The PDK used here is ASAP7 with modified .lib files: the timing, capacitance and power values were changed, while the .lef, .gds and wire RC files are unchanged. All results below are for the modified .lib, and differ from what the original PDK gives.

[src/rtl/uart_tx_queue.sv]
// Transmit byte queue: CPU pushes bytes into a ring buffer, an FSM feeds them to the uart core.
// Define UART_TXQ_CRLF_EN to follow every transmitted CR (8'h0D) with an injected LF (8'h0A).
module uart_tx_queue #(
  parameter int DEPTH_LOG2   = 8,
  parameter int BUSY_TIMEOUT = 4
) (
  input  logic                CLK,
  input  logic                reset_n,
  input  logic                wr_en,
  input  logic [7:0]          wr_data,
  output logic                full,
  output logic                empty,
  output logic [DEPTH_LOG2:0] count,
  output logic                overflow,
  input  logic                clear_overflow,
  output logic                transmit,
  output logic [7:0]          tx_byte,
  input  logic                is_transmitting
);
  localparam int DEPTH = 1 << DEPTH_LOG2;
  localparam int TMO_W = $clog2(BUSY_TIMEOUT + 1);
  localparam logic [TMO_W-1:0] TMO_LAST = TMO_W'(BUSY_TIMEOUT - 1);

`ifdef UART_TXQ_CRLF_EN
  typedef enum logic [2:0] {IDLE, LOAD, SEND, WAIT_BUSY, WAIT_IDLE, LF} state_t;
`else
  typedef enum logic [2:0] {IDLE, LOAD, SEND, WAIT_BUSY, WAIT_IDLE} state_t;
`endif

  state_t                state;
  state_t                state_nxt;
  state_t                after_send;
  logic [7:0]            mem [DEPTH];
  logic [7:0]            data_q;
  logic [DEPTH_LOG2-1:0] wr_ptr;
  logic [DEPTH_LOG2-1:0] rd_ptr;
  logic [TMO_W-1:0]      tmo_cnt;
  logic                  push;
  logic                  pop;

  assign full  = count[DEPTH_LOG2];
  assign empty = (count == '0);
  assign push  = wr_en && !full;
  assign pop   = (state == LOAD);

  // Storage is never reset; rd_ptr is stable outside LOAD->SEND, so data_q is valid in LOAD.
  always_ff @(posedge CLK) begin
    if (push) begin
      mem[wr_ptr] <= wr_data;
    end
    data_q <= mem[rd_ptr];
  end

  always_ff @(posedge CLK or negedge reset_n) begin
    if (!reset_n) begin
      wr_ptr   <= '0;
      rd_ptr   <= '0;
      count    <= '0;
      overflow <= 1'b0;
    end else begin
      if (push) begin
        wr_ptr <= wr_ptr + 1'b1;
      end
      if (pop) begin
        rd_ptr <= rd_ptr + 1'b1;
      end
      if (push && !pop) begin
        count <= count + 1'b1;
      end else if (pop && !push) begin
        count <= count - 1'b1;
      end
      if (wr_en && full) begin
        overflow <= 1'b1;
      end else if (clear_overflow) begin
        overflow <= 1'b0;
      end
    end
  end

`ifdef UART_TXQ_CRLF_EN
  logic cr_pend;

  // Remembers that the byte just handed to the uart was a CR, so an LF must follow it.
  always_ff @(posedge CLK or negedge reset_n) begin
    if (!reset_n) begin
      cr_pend <= 1'b0;
    end else if (pop) begin
      cr_pend <= (data_q == 8'h0D);
    end else if (state == LF) begin
      cr_pend <= 1'b0;
    end
  end

  always_comb begin
    after_send = cr_pend ? LF : IDLE;
  end
`else
  always_comb begin
    after_send = IDLE;
  end
`endif

  always_ff @(posedge CLK or negedge reset_n) begin
    if (!reset_n) begin
      state <= IDLE;
    end else begin
      state <= state_nxt;
    end
  end

  always_comb begin
    state_nxt = state;
    case (state)
      IDLE:      if (!empty && !is_transmitting) state_nxt = LOAD;
      LOAD:      state_nxt = SEND;
      SEND:      state_nxt = WAIT_BUSY;
      WAIT_BUSY: begin
        if (is_transmitting) begin
          state_nxt = WAIT_IDLE;
        end else if (tmo_cnt == TMO_LAST) begin
          state_nxt = after_send;
        end
      end
      WAIT_IDLE: if (!is_transmitting) state_nxt = after_send;
`ifdef UART_TXQ_CRLF_EN
      LF:        state_nxt = WAIT_BUSY;
`endif
      default:   state_nxt = IDLE;
    endcase
  end

  always_comb begin
    transmit = 1'b0;
    case (state)
      SEND:    transmit = 1'b1;
`ifdef UART_TXQ_CRLF_EN
      LF:      transmit = 1'b1;
`endif
      default: transmit = 1'b0;
    endcase
  end

  // tx_byte is loaded on the edge into a sending state so it is valid during the pulse.
  always_ff @(posedge CLK or negedge reset_n) begin
    if (!reset_n) begin
      tx_byte <= 8'h00;
      tmo_cnt <= '0;
    end else begin
      if (pop) begin
        tx_byte <= data_q;
      end
`ifdef UART_TXQ_CRLF_EN
      else if (state_nxt == LF) begin
        tx_byte <= 8'h0A;
      end
`endif
      if (state == WAIT_BUSY) begin
        tmo_cnt <= tmo_cnt + 1'b1;
      end else begin
        tmo_cnt <= '0;
      end
    end
  end

endmodule

[config.mk]
export PLATFORM = asap7
export DESIGN_NAME = uart_tx_queue
export DESIGN_NICKNAME = d
export VERILOG_FILES = /design/src/rtl/uart_tx_queue.sv
export SDC_FILE = /design/constraint.sdc
export NUM_CORES = 2
export LEC_CHECK = 0
export CAP_MARGIN = 20
export CELL_PAD_IN_SITES_DETAIL_PLACEMENT = 0
export CELL_PAD_IN_SITES_GLOBAL_PLACEMENT = 1
export CORE_MARGIN = 1
export CORE_UTILIZATION = 55
export CORNER = TC
export CTS_CLUSTER_DIAMETER = 40
export DETAILED_ROUTE_END_ITERATION = 7
export DONT_BUFFER_PORTS = 1
export PLACE_DENSITY = 0.93
export SLEW_MARGIN = 30
export SYNTH_ARGS = -nofsm -noshare
export SYNTH_HDL_FRONTEND = slang
export SYNTH_SLANG_ARGS = --single-unit
export TC_NLDM_LIB_FILES = /design/modified/asap7sc7p5t_AO_RVT_TT_nldm_211120.lib /design/modified/asap7sc7p5t_INVBUF_RVT_TT_nldm_220122.lib /design/modified/asap7sc7p5t_OA_RVT_TT_nldm_211120.lib /design/modified/asap7sc7p5t_SIMPLE_RVT_TT_nldm_211120.lib /design/modified/asap7sc7p5t_SEQ_RVT_TT_nldm_220123.lib
export TNS_END_PERCENT = 1
[constraint.sdc]
# times in ps, capacitances in fF
create_clock -name CLK -period 976 [get_ports CLK]
set_input_delay 97.6 -clock CLK [delete_from_list [all_inputs] [get_ports CLK]]
set_output_delay 97.6 -clock CLK [all_outputs]
set_load 2 [all_outputs]
[asap7_excerpts/config.mk]
# Excerpt of asap7/config.mk
# A value set with ?= is a default, which the design's own settings replace.
export DONT_USE_CELLS          = *x1p*_ASAP7* *xp*_ASAP7*
export DONT_USE_CELLS          += SDF* ICG*
export MIN_ROUTING_LAYER       ?= M2
export MIN_CLK_ROUTING_LAYER   ?= M4
export MAX_ROUTING_LAYER       ?= M7
[asap7_excerpts/tech.lef]
# Excerpt of asap7/lef/asap7_tech_1x_201209.lef
LAYER M1
  TYPE ROUTING ;
  DIRECTION VERTICAL ;
  PITCH 0.036 ;
  WIDTH 0.018 ;
END M1
LAYER M2
  TYPE ROUTING ;
  DIRECTION HORIZONTAL ;
  WIDTH 0.018 ;
  PITCH 0.045 0.036 ;
END M2
LAYER M3
  TYPE ROUTING ;
  DIRECTION VERTICAL ;
  PITCH 0.036 ;
  WIDTH 0.018 ;
END M3
LAYER M4
  TYPE ROUTING ;
  DIRECTION HORIZONTAL ;
  PITCH 0.048 ;
  WIDTH 0.024 ;
END M4
LAYER M5
  TYPE ROUTING ;
  DIRECTION VERTICAL ;
  PITCH 0.048 ;
  WIDTH 0.024 ;
END M5
LAYER M6
  TYPE ROUTING ;
  DIRECTION HORIZONTAL ;
  PITCH 0.064 ;
  WIDTH 0.032 ;
END M6
LAYER M7
  TYPE ROUTING ;
  DIRECTION VERTICAL ;
  PITCH 0.064 ;
  WIDTH 0.032 ;
  TYPE ROUTING ;
  DIRECTION VERTICAL ;
END M7
# Excerpt of asap7/lef/asap7sc7p5t_28_R_1x_220121a.lef
SITE asap7sc7p5t
  CLASS CORE ;
  SIZE 0.054 BY 0.270 ;
END asap7sc7p5t
[asap7_excerpts/setRC.tcl]
# Excerpt of asap7/setRC.tcl
# Resistance in kohm and capacitance in fF, per um of wire. Final timing uses extracted values instead.
set_layer_rc -layer M2 -resistance 4.62311E-02 -capacitance 1.84542E-01
set_layer_rc -layer M3 -resistance 3.63251E-02 -capacitance 1.53955E-01
set_layer_rc -layer M4 -resistance 2.03083E-02 -capacitance 1.89434E-01
set_layer_rc -layer M5 -resistance 1.93005E-02 -capacitance 1.71593E-01
set_layer_rc -layer M6 -resistance 1.18619E-02 -capacitance 1.76146E-01
set_layer_rc -layer M7 -resistance 1.25311E-02 -capacitance 1.47030E-01
set_wire_rc -signal -resistance 3.23151E-02 -capacitance 1.73323E-01
set_wire_rc -clock -resistance 5.13971E-02 -capacitance 1.44549E-01
[asap7_excerpts/modified/cells.lib]
/* modified .lib (not the original values) */
/* An excerpt, not the whole library; the values are the modified ones that the flow read. Cells:
   for some kinds of gate, the type with the most instances after synthesis. It also covers part of
   the worst setup path after layout. Some of that path's arcs have their delay table, with only the
   index points near the path's slews and loads. Of an arc's conditions, only those that set its
   delay on the path are kept. Further tables are examples, with their first few index points only.
   Units and nominal conditions, the same in each file, are given once. Everything else is left out.
   */
/* /design/modified/asap7sc7p5t_AO_RVT_TT_nldm_211120.lib (modified) */
library (asap7sc7p5t_AO_RVT_TT_nldm_211120) {
  delay_model : table_lookup;
  capacitive_load_unit (1,ff);
  leakage_power_unit : "1pW";
  time_unit : "1ps";
  voltage_unit : "1V";
  nom_voltage : 0.7;
  lu_table_template (delay_template_7x7_x1) {
    variable_1 : input_net_transition;
    variable_2 : total_output_net_capacitance;
  }
  power_lut_template (power_template_7x7_x1) {
    variable_1 : input_transition_time;
    variable_2 : total_output_net_capacitance;
  }
  cell (AO21x1_ASAP7_75t_R) {
    area : 0.08748;
    leakage_power () {
      value : 88.5731;
    }
    pin (Y) {
      direction : output;
      function : "(A1 * A2) + (B)";
      timing () {
        related_pin : "A1";
        timing_sense : positive_unate;
        timing_type : combinational;
        cell_fall (delay_template_7x7_x1) {
          index_1 ("10, 20, 40");
          index_2 ("1.44, 2.88, 5.76");
          values ( \
            "33.6522, 40.9758, 54.4213", \
            "38.1655, 45.4934, 58.9625", \
            "45.9433, 53.3707, 66.889" \
          );
        }
      }
      internal_power () {
        related_pin : "B";
        when : "(!A1 * !A2)";
        rise_power (power_template_7x7_x1) {
          index_1 ("5, 10");
          index_2 ("0.72, 1.44");
          values ( \
            "0.0919755, 0.0956647", \
            "0.0881899, 0.0916707" \
          );
        }
      }
    }
    pin (A1) {
      direction : input;
      capacitance : 0.67835;
    }
    pin (A2) {
      direction : input;
      capacitance : 0.695424;
    }
    pin (B) {
      direction : input;
      capacitance : 0.696299;
    }
  }
}
/* /design/modified/asap7sc7p5t_INVBUF_RVT_TT_nldm_220122.lib (modified) */
library (asap7sc7p5t_INVBUF_RVT_TT_nldm_211120) {
  lu_table_template (delay_template_7x7_x1) {
    variable_1 : input_net_transition;
    variable_2 : total_output_net_capacitance;
  }
  cell (BUFx2_ASAP7_75t_R) {
    area : 0.0729;
    leakage_power () {
      value : 68.213;
    }
    pin (Y) {
      direction : output;
      function : "A";
    }
    pin (A) {
      direction : input;
      capacitance : 0.486194;
    }
  }
  cell (BUFx6f_ASAP7_75t_R) {
    area : 0.1458;
    pin (Y) {
      direction : output;
      function : "A";
      timing () {
        related_pin : "A";
        timing_sense : positive_unate;
        timing_type : combinational;
        cell_rise (delay_template_7x7_x1) {
          index_1 ("80, 160, 320");
          index_2 ("23.04, 46.08, 92.16");
          values ( \
            "50.1722, 66.9268, 100.207", \
            "60.3743, 77.0494, 110.387", \
            "73.8768, 90.4613, 123.657" \
          );
        }
      }
    }
    pin (A) {
      direction : input;
      capacitance : 1.09461;
    }
  }
  cell (INVx1_ASAP7_75t_R) {
    area : 0.04374;
    leakage_power () {
      value : 40.927;
    }
    pin (Y) {
      direction : output;
      function : "!A";
    }
    pin (A) {
      direction : input;
      capacitance : 0.781109;
    }
  }
  cell (INVx8_ASAP7_75t_R) {
    area : 0.1458;
    pin (Y) {
      direction : output;
      function : "!A";
      timing () {
        related_pin : "A";
        timing_sense : negative_unate;
        timing_type : combinational;
        cell_fall (delay_template_7x7_x1) {
          index_1 ("40, 80, 160");
          index_2 ("46.08, 92.16");
          values ( \
            "31.0071, 47.7403", \
            "41.6563, 60.6964", \
            "55.9002, 81.4715" \
          );
        }
      }
    }
    pin (A) {
      direction : input;
      capacitance : 5.80932;
    }
  }
}
/* /design/modified/asap7sc7p5t_OA_RVT_TT_nldm_211120.lib (modified) */
library (asap7sc7p5t_OA_RVT_TT_nldm_211120) {
  lu_table_template (delay_template_7x7_x1) {
    variable_1 : input_net_transition;
    variable_2 : total_output_net_capacitance;
  }
  cell (OA211x2_ASAP7_75t_R) {
    area : 0.11664;
    leakage_power () {
      value : 120.419;
    }
    pin (Y) {
      direction : output;
      function : "(A1 * B * C) + (A2 * B * C)";
      timing () {
        related_pin : "C";
        timing_sense : positive_unate;
        timing_type : combinational;
        when : "(A1 * A2 * B)";
        cell_fall (delay_template_7x7_x1) {
          index_1 ("160, 320");
          index_2 ("1.44, 2.88");
          values ( \
            "89.959, 94.7391", \
            "123.157, 128.845" \
          );
        }
      }
    }
    pin (A1) {
      direction : input;
      capacitance : 0.639401;
    }
    pin (A2) {
      direction : input;
      capacitance : 0.677149;
    }
    pin (B) {
      direction : input;
      capacitance : 0.515894;
    }
    pin (C) {
      direction : input;
      capacitance : 0.529835;
    }
  }
}
/* /design/modified/asap7sc7p5t_SIMPLE_RVT_TT_nldm_211120.lib (modified) */
library (asap7sc7p5t_SIMPLE_RVT_TT_nldm_211120) {
  lu_table_template (delay_template_7x7_x1) {
    variable_1 : input_net_transition;
    variable_2 : total_output_net_capacitance;
  }
  power_lut_template (power_template_7x7_x1) {
    variable_1 : input_transition_time;
    variable_2 : total_output_net_capacitance;
  }
  cell (AND3x1_ASAP7_75t_R) {
    area : 0.08748;
    leakage_power () {
      value : 56.4256;
    }
    pin (Y) {
      direction : output;
      function : "(A * B * C)";
      timing () {
        related_pin : "C";
        timing_sense : positive_unate;
        timing_type : combinational;
        cell_fall (delay_template_7x7_x1) {
          index_1 ("20, 40, 80");
          index_2 ("0.72, 1.44, 2.88, 5.76");
          values ( \
            "27.2545, 30.8237, 37.3928, 50.0027", \
            "34.5502, 38.2705, 45.0073, 57.6584", \
            "44.6103, 48.5224, 55.2926, 67.981" \
          );
        }
      }
    }
    pin (A) {
      direction : input;
      capacitance : 0.772579;
    }
    pin (B) {
      direction : input;
      capacitance : 0.72445;
    }
    pin (C) {
      direction : input;
      capacitance : 0.7235;
    }
  }
  cell (FAx1_ASAP7_75t_R) {
    area : 0.20412;
    leakage_power () {
      value : 108.216;
    }
    pin (CON) {
      direction : output;
      function : "(!A * !B) + (!A * !CI) + (!B * !CI)";
      timing () {
        related_pin : "A";
        timing_sense : negative_unate;
        timing_type : combinational;
        cell_rise (delay_template_7x7_x1) {
          index_1 ("5, 10, 20");
          index_2 ("0.72, 1.44, 2.88");
          values ( \
            "16.7092, 21.6108, 31.3603", \
            "18.101, 23.0494, 32.787", \
            "20.5915, 25.5337, 35.3101" \
          );
        }
      }
    }
    pin (SN) {
      direction : output;
      function : "(A * B * !CI) + (A * !B * CI) + (!A * B * CI) + (!A * !B * !CI)";
    }
    pin (A) {
      direction : input;
      capacitance : 1.80869;
    }
    pin (B) {
      direction : input;
      capacitance : 1.97674;
    }
    pin (CI) {
      direction : input;
      capacitance : 1.47952;
    }
  }
  cell (NAND2x1_ASAP7_75t_R) {
    area : 0.08748;
    leakage_power () {
      value : 55.6537;
    }
    pin (Y) {
      direction : output;
      function : "(!A) + (!B)";
      timing () {
        related_pin : "A";
        timing_sense : negative_unate;
        timing_type : combinational;
        cell_rise (delay_template_7x7_x1) {
          index_1 ("5, 10, 20");
          index_2 ("0.72, 1.44");
          values ( \
            "7.57528, 9.73915", \
            "8.82752, 11.0624", \
            "11.498, 13.6908" \
          );
        }
      }
    }
    pin (A) {
      direction : input;
      capacitance : 1.30704;
    }
    pin (B) {
      direction : input;
      capacitance : 1.30724;
    }
  }
  cell (NOR2x1_ASAP7_75t_R) {
    area : 0.08748;
    leakage_power () {
      value : 71.3946;
    }
    pin (Y) {
      direction : output;
      function : "(!A * !B)";
      timing () {
        related_pin : "A";
        timing_sense : negative_unate;
        timing_type : combinational;
        cell_rise (delay_template_7x7_x1) {
          index_1 ("5, 10, 20");
          index_2 ("0.72, 1.44, 2.88");
          values ( \
            "11.965, 15.582, 22.7076", \
            "13.9035, 17.549, 24.7116", \
            "16.9811, 21.0377, 28.2387" \
          );
        }
      }
      internal_power () {
        related_pin : "B";
        rise_power (power_template_7x7_x1) {
          index_1 ("5, 10, 20");
          index_2 ("0.72, 1.44");
          values ( \
            "0.161938, 0.165111", \
            "0.156803, 0.161687", \
            "0.153278, 0.15588" \
          );
        }
      }
    }
    pin (A) {
      direction : input;
      capacitance : 1.05143;
    }
    pin (B) {
      direction : input;
      capacitance : 1.06804;
    }
  }
  cell (OR3x1_ASAP7_75t_R) {
    area : 0.08748;
    leakage_power () {
      value : 97.7986;
    }
    pin (Y) {
      direction : output;
      function : "(A) + (B) + (C)";
      timing () {
        related_pin : "B";
        timing_sense : positive_unate;
        timing_type : combinational;
        cell_fall (delay_template_7x7_x1) {
          index_1 ("20, 40, 80");
          index_2 ("0.72, 1.44, 2.88");
          values ( \
            "21.9859, 24.5328, 28.7462", \
            "25.1669, 27.7448, 31.9928", \
            "29.9557, 32.6651, 37.0624" \
          );
        }
      }
    }
    pin (A) {
      direction : input;
      capacitance : 0.774877;
    }
    pin (B) {
      direction : input;
      capacitance : 0.724511;
    }
    pin (C) {
      direction : input;
      capacitance : 0.724886;
    }
  }
  cell (TIEHIx1_ASAP7_75t_R) {
    area : 0.04374;
    leakage_power () {
      value : 0.780381;
    }
    pin (H) {
      direction : output;
      function : "1";
    }
  }
  cell (XNOR2x2_ASAP7_75t_R) {
    area : 0.16038;
    leakage_power () {
      value : 236.537;
    }
    pin (Y) {
      direction : output;
      function : "(A * B) + (!A * !B)";
      timing () {
        related_pin : "A";
        timing_sense : positive_unate;
        timing_type : combinational;
        when : "B";
        cell_rise (delay_template_7x7_x1) {
          index_1 ("5, 10, 20");
          index_2 ("1.44, 2.88, 5.76");
          values ( \
            "25.0254, 29.2488, 36.5017", \
            "26.3449, 30.5677, 37.8221", \
            "28.914, 33.1229, 40.3502" \
          );
        }
      }
    }
    pin (A) {
      direction : input;
      capacitance : 0.894843;
    }
    pin (B) {
      direction : input;
      capacitance : 0.86512;
    }
  }
}
/* /design/modified/asap7sc7p5t_SEQ_RVT_TT_nldm_220123.lib (modified) */
library (asap7sc7p5t_SEQ_RVT_TT_nldm_220123) {
  lu_table_template (delay_template_7x7) {
    variable_1 : input_net_transition;
    variable_2 : total_output_net_capacitance;
  }
  power_lut_template (passive_power_template_7x1) {
    variable_1 : input_transition_time;
  }
  cell (DFFASRHQNx1_ASAP7_75t_R) {
    area : 0.37908;
    pin (QN) {
      direction : output;
      function : "IQN";
      timing () {
        related_pin : "CLK";
        timing_sense : non_unate;
        timing_type : rising_edge;
        cell_rise (delay_template_7x7) {
          index_1 ("10, 20, 40");
          index_2 ("5.76, 11.52, 23.04");
          values ( \
            "102.665, 133.499, 191.922", \
            "106.93, 137.79, 196.016", \
            "114.014, 144.844, 203.269" \
          );
        }
      }
    }
    pin (CLK) {
      direction : input;
      capacitance : 0.55085;
    }
    pin (D) {
      direction : input;
      capacitance : 0.668398;
    }
    pin (RESETN) {
      direction : input;
      capacitance : 0.88035;
    }
    pin (SETN) {
      direction : input;
      capacitance : 1.28455;
    }
    ff (IQN,IQNN) {
      clear : "!SETN";
      clocked_on : "CLK";
      next_state : "!D";
      preset : "!RESETN";
    }
  }
  cell (DFFHQNx1_ASAP7_75t_R) {
    area : 0.2916;
    leakage_power () {
      value : 126.355;
    }
    pin (QN) {
      direction : output;
      function : "IQN";
    }
    pin (CLK) {
      direction : input;
      capacitance : 0.564936;
      internal_power () {
        when : "(!D * !QN)";
        fall_power (passive_power_template_7x1) {
          index_1 ("5, 10");
          values ( \
            "0.654174, 0.650262" \
          );
        }
      }
    }
    pin (D) {
      direction : input;
      capacitance : 0.664998;
    }
    ff (IQN,IQNN) {
      clocked_on : "CLK";
      next_state : "!D";
    }
  }
}
(results with the modified .lib)
== Use of the excerpt's cells after synthesis ==
Instances and area
  DFFHQNx1: number 2056, total area 599.530 sq um
  AO21x1: number 2038, total area 178.284 sq um
  NOR2x1: number 2011, total area 175.922 sq um
  NAND2x1: number 1173, total area 102.614 sq um
  INVx1: number 1031, total area 45.096 sq um
  OA211x2: number 1005, total area 117.223 sq um
  BUFx2: number 718, total area 52.342 sq um
  OR3x1: number 373, total area 32.630 sq um
  AND3x1: number 224, total area 19.596 sq um
  BUFx6f: number 59, total area 8.602 sq um
  DFFASRHQNx1: number 40, total area 15.163 sq um
  XNOR2x2: number 20, total area 3.208 sq um
  FAx1: number 1, total area 0.204 sq um
  TIEHIx1: number 1, total area 0.044 sq um
  types not in the excerpt (25): number 749, total area 86.941 sq um
  all cells: number 11499, total area 1437.398 sq um

== Cell delays on the worst setup path of the routed design ==
With extracted wires. A load is pins plus wire; the timer also models wire resistance, so a delay can differ from the table's value at that load.
Launch
  path type: reg2reg
  launch clock arrival: 118.4 ps
Arc by arc
  DFFASRHQNx1: arc CLK->QN, transitions rise->rise, wire delay to the input 0.0 ps, input transition 17.9 ps, load capacitance 13.70 fF, arc delay 145.4 ps
  BUFx6f: arc A->Y, transitions rise->rise, wire delay to the input 0.5 ps, input transition 173.7 ps, load capacitance 32.80 fF, arc delay 61.4 ps
  INVx8: arc A->Y, transitions rise->fall, wire delay to the input 11.4 ps, input transition 73.8 ps, load capacitance 71.87 fF, arc delay 34.7 ps
  BUFx6f: arc A->Y, transitions fall->fall, wire delay to the input 33.4 ps, input transition 129.5 ps, load capacitance 58.09 fF, arc delay 58.2 ps
  OA211x2: arc C->Y, transitions fall->fall, wire delay to the input 59.2 ps, input transition 196.4 ps, load capacitance 0.87 fF, arc delay 95.5 ps
  OR3x1: arc B->Y, transitions fall->fall, wire delay to the input 0.1 ps, input transition 20.1 ps, load capacitance 0.72 fF, arc delay 22.0 ps
  AO21x1: arc A1->Y, transitions fall->fall, wire delay to the input 0.1 ps, input transition 10.2 ps, load capacitance 2.65 fF, arc delay 39.6 ps
  AND3x1: arc C->Y, transitions fall->fall, wire delay to the input 0.8 ps, input transition 33.4 ps, load capacitance 2.00 fF, arc delay 38.2 ps
  OR3x1: arc B->Y, transitions fall->fall, wire delay to the input 0.4 ps, input transition 24.9 ps, load capacitance 2.37 fF, arc delay 27.8 ps
  AO21x1: arc A1->Y, transitions fall->fall, wire delay to the input 0.5 ps, input transition 17.8 ps, load capacitance 4.83 fF, arc delay 53.0 ps
  AND4x1: arc C->Y, transitions fall->fall, wire delay to the input 1.4 ps, input transition 54.2 ps, load capacitance 0.81 fF, arc delay 39.2 ps
At the end point
  arrival time: 841.2 ps
  data required time: 1088.3 ps
  setup slack: 247.0 ps

(results with the modified .lib)
==> impl_metrics.env <==
export IMPL_post_dp_hpwl_mm=21.4
export IMPL_first_pass_iters=6
export IMPL_syn_avg_cell_area_sq_um=0.125
export IMPL_num_vias=99600
export IMPL_wl_m4_mm=5.13
export IMPL_start_util_pct=55.1
export IMPL_htree_levels=4
export IMPL_diodes=0
export IMPL_fp_dieW_microns=53.1
export IMPL_cts_root_buf="BUFx16f"
export IMPL_p_leak_uw=0.941
export IMPL_cts_tree="done"
export IMPL_skew_ps=14.6
export IMPL_die_area_sq_mm=0.00282
export IMPL_ios=34
export IMPL_synthTopCellsByCount="2056 x DFFHQNx1, 2038 x AO21x1, 2011 x NOR2x1"
export IMPL_ys_top_cells_by_area="DFFHQNx1 42%, AO21x1 12%, NOR2x1 12%, OA211x2 8.2%, NAND2x1 7.1%"
export IMPL_grt_pass1_wl_mm=50.6
export IMPL_port_buffers=0
export IMPL_hold_viol=0
export IMPL_nNetsFinal=11000
export IMPL_cts_sinks=2096
export IMPL_synthToLayoutAreaGrowth_pct=3.72
export IMPL_start_kind="flop"
export IMPL_timing_final_ws_setup_ps=247
export IMPL_route_m3_wl_mm=17.1
export IMPL_grt_setup_unrepaired="no"
export IMPL_maxCapViolCount=0
export IMPL_powerDensity_mw_per_mm2=5750
export IMPL_worstPathMaxFanout=64
export IMPL_postRouteAntennaNets=0
export IMPL_drtIter0Drc=2794
export IMPL_crit_type="flop to flop"
export IMPL_grt_max_degree=153
export IMPL_synth_top_flop_cell="DFFHQNx1"
export IMPL_wl_mm=35.1
export IMPL_nFillCells=12300
export IMPL_max_freq_mhz=1370
export IMPL_synth_cell_types=39
export IMPL_place_inst=11300
export IMPL_crit_arrival_ps=841
export IMPL_core_sq_mm=0.00261
export IMPL_yosysMostFrequentCell="DFFHQNx1"
export IMPL_finalSetupViolCount=0
export IMPL_place_gp_congestion=0.612
export IMPL_wire_per_inst_microns=3.02
export IMPL_die_h_microns=53.1
export IMPL_yosysWarningCount=1
export IMPL_critPathRequiredTime_ps=1088
export IMPL_drt_m2_wl_mm=11.9
export IMPL_path_clk_slew_ps=18
export IMPL_post_route_period_util_pct=74.7
export IMPL_status="finished with violations"
export IMPL_grt_overflow=0
export IMPL_peakVddDrop_mv=2.75
export IMPL_clk_latency_ps=125
export IMPL_synth_area_sq_mm=0.00144
export IMPL_synth_top_area_share_pct=41.7
export IMPL_violations="slew limit"
export IMPL_clockBufferDepth=3
export IMPL_tightest_slew_ps=374
export IMPL_cts_buffers=130
export IMPL_drive_gt1_share_pct=18.2
export IMPL_finalNonFillerCells=11600
export IMPL_drcViolationCount=0
export IMPL_slew_violations=66
export IMPL_grt_usage_pct=14.3
export IMPL_route_detailed_vias_per_inst=8.56
export IMPL_fin_setup_tns_ps=0
export IMPL_layout_min_cycle_time_ps=729
export IMPL_whs_ps=11.8
export IMPL_syn_inst=11500
export IMPL_grt_pass1_vias=85600
export IMPL_post_place_ws_ps=311
export IMPL_ys_ff_latch=2096
export IMPL_synth_sequential_area_ratio_pct=42.8
export IMPL_hold_path_class="input pin to flop"
export IMPL_relSlewSlack_pct=-16.8
export IMPL_async_reset_ff_share_pct=1.91
export IMPL_rows=189
export IMPL_cp_end_kind="flop"
export IMPL_post_synth_top_area_cell="DFFHQNx1"
-- cells in the final DEF, fill, tap and decap left out, types with 42 or more instances in the layout --
cell type,Yosys,routed
INVx1,1031,1030
BUFx3,172,118
AO21x1,2038,2038
OA33x2,76,76
OA21x2,115,115
NOR2x1,2011,2011
BUFx4f,60,58
OR3x1,373,373
BUFx24,0,153
BUFx6f,59,106
AND2x2,42,42
NAND2x1,1173,1173
OA211x2,1005,1005
AND3x1,224,224
DFFHQNx1,2056,2056
AND2x4,141,141
-- layer usage --
layer | vias up | part of all wire, % | GRT usage (%)
M5 | 23 | 2.8 | 2.61
M7 | - | 0.026 | 0.0194
M3 | 7491 | 49 | 29.7
M4 | 642 | 15 | 4.02
M1 | 36800 | - | -
M6 | 6 | 0.051 | 0.00435
M2 | 54600 | 34 | 33.2
-- state kept, by name (all words and copies together) (netlist names) --
signal    cells
state         3
tx_byte       8
count         9
data_q        8
mem        2048
overflow      1
rd_ptr        8
wr_ptr        8
tmo_cnt       3
-- critical path, cell delays in order (launching register included) --
cell and delay (ps):
DFFASRHQNx1 145, BUFx6f 61, INVx8 35, BUFx6f 58, OA211x2 96, OR3x1 22
AO21x1 40, AND3x1 38, OR3x1 28, AO21x1 53, AND4x1 39
-- where the power goes --
group | leakage, uW | switching, uW | internal [uW]
registers | 0.243 | 34.4 | 2920
clock network | 0.0561 | 1020 | 1660
logic | 0.642 | 1800 | 1140
-- cell families after synthesis --
kind of cell               share of synthesized area (%)
buffers and inverters                               9.06
adders and majority gates                         0.0142
and+or+nand+nor                                     25.2
xor gates and xnor gates                           0.234
DFF                                                 42.8
other                                            0.00304
AOI/OAI and AO/OA                                   22.7
-- per-stage QoR --
| step | power, uW | util, % | instance area [sq um] |
|---|---|---|---|
| 6_report | 8570 | 57.2 | 1490 |
| 5_1_grt | 8680 | 57.2 | 1490 |
| 4_1_cts | 8420 | 56.3 | 1470 |
| 3_5_place_dp | 5830 | 53.6 | 1400 |
| 3_3_place_gp | 5830 | 53.3 | 1390 |
| 2_1_floorplan | 5500 | - | 1440 |
-- worst paths after layout --
kind	slack [ps]	depth (start not counted)	end	startpoint
min	12	2	mem[89][1]	wr_data[1]
max reg2reg	247	10	data_q[6]	rd_ptr[0]
max in group asynchronous	861	5	count[6]	reset_n
min reg2reg	75	2	tx_byte[4]	data_q[4]
max	247	10	data_q[6]	rd_ptr[0]
min in group asynchronous	31	5	tx_byte[6]	reset_n
-- cell type report --
class,instances,area [sq um],area share (%)
inverter,1035,45.6,3.06
clock inverter,34,2.97,0.199
timing repair buffer,329,50.0,3.35
multi-input combinational,7350,692,46.4
tap,569,16.6,1.11
sequential,2096,615,41.2
clock buffer,190,66.9,4.49
tie,40,1.75,0.117
-- repair_timing --
action | 4_1_cts | 5_1_grt
endpoints found under the hold margin | 166 | 29
hold buffers | 22 | 3
setup buffers | 0 | 0
Power figures use the tool's default switching activity.
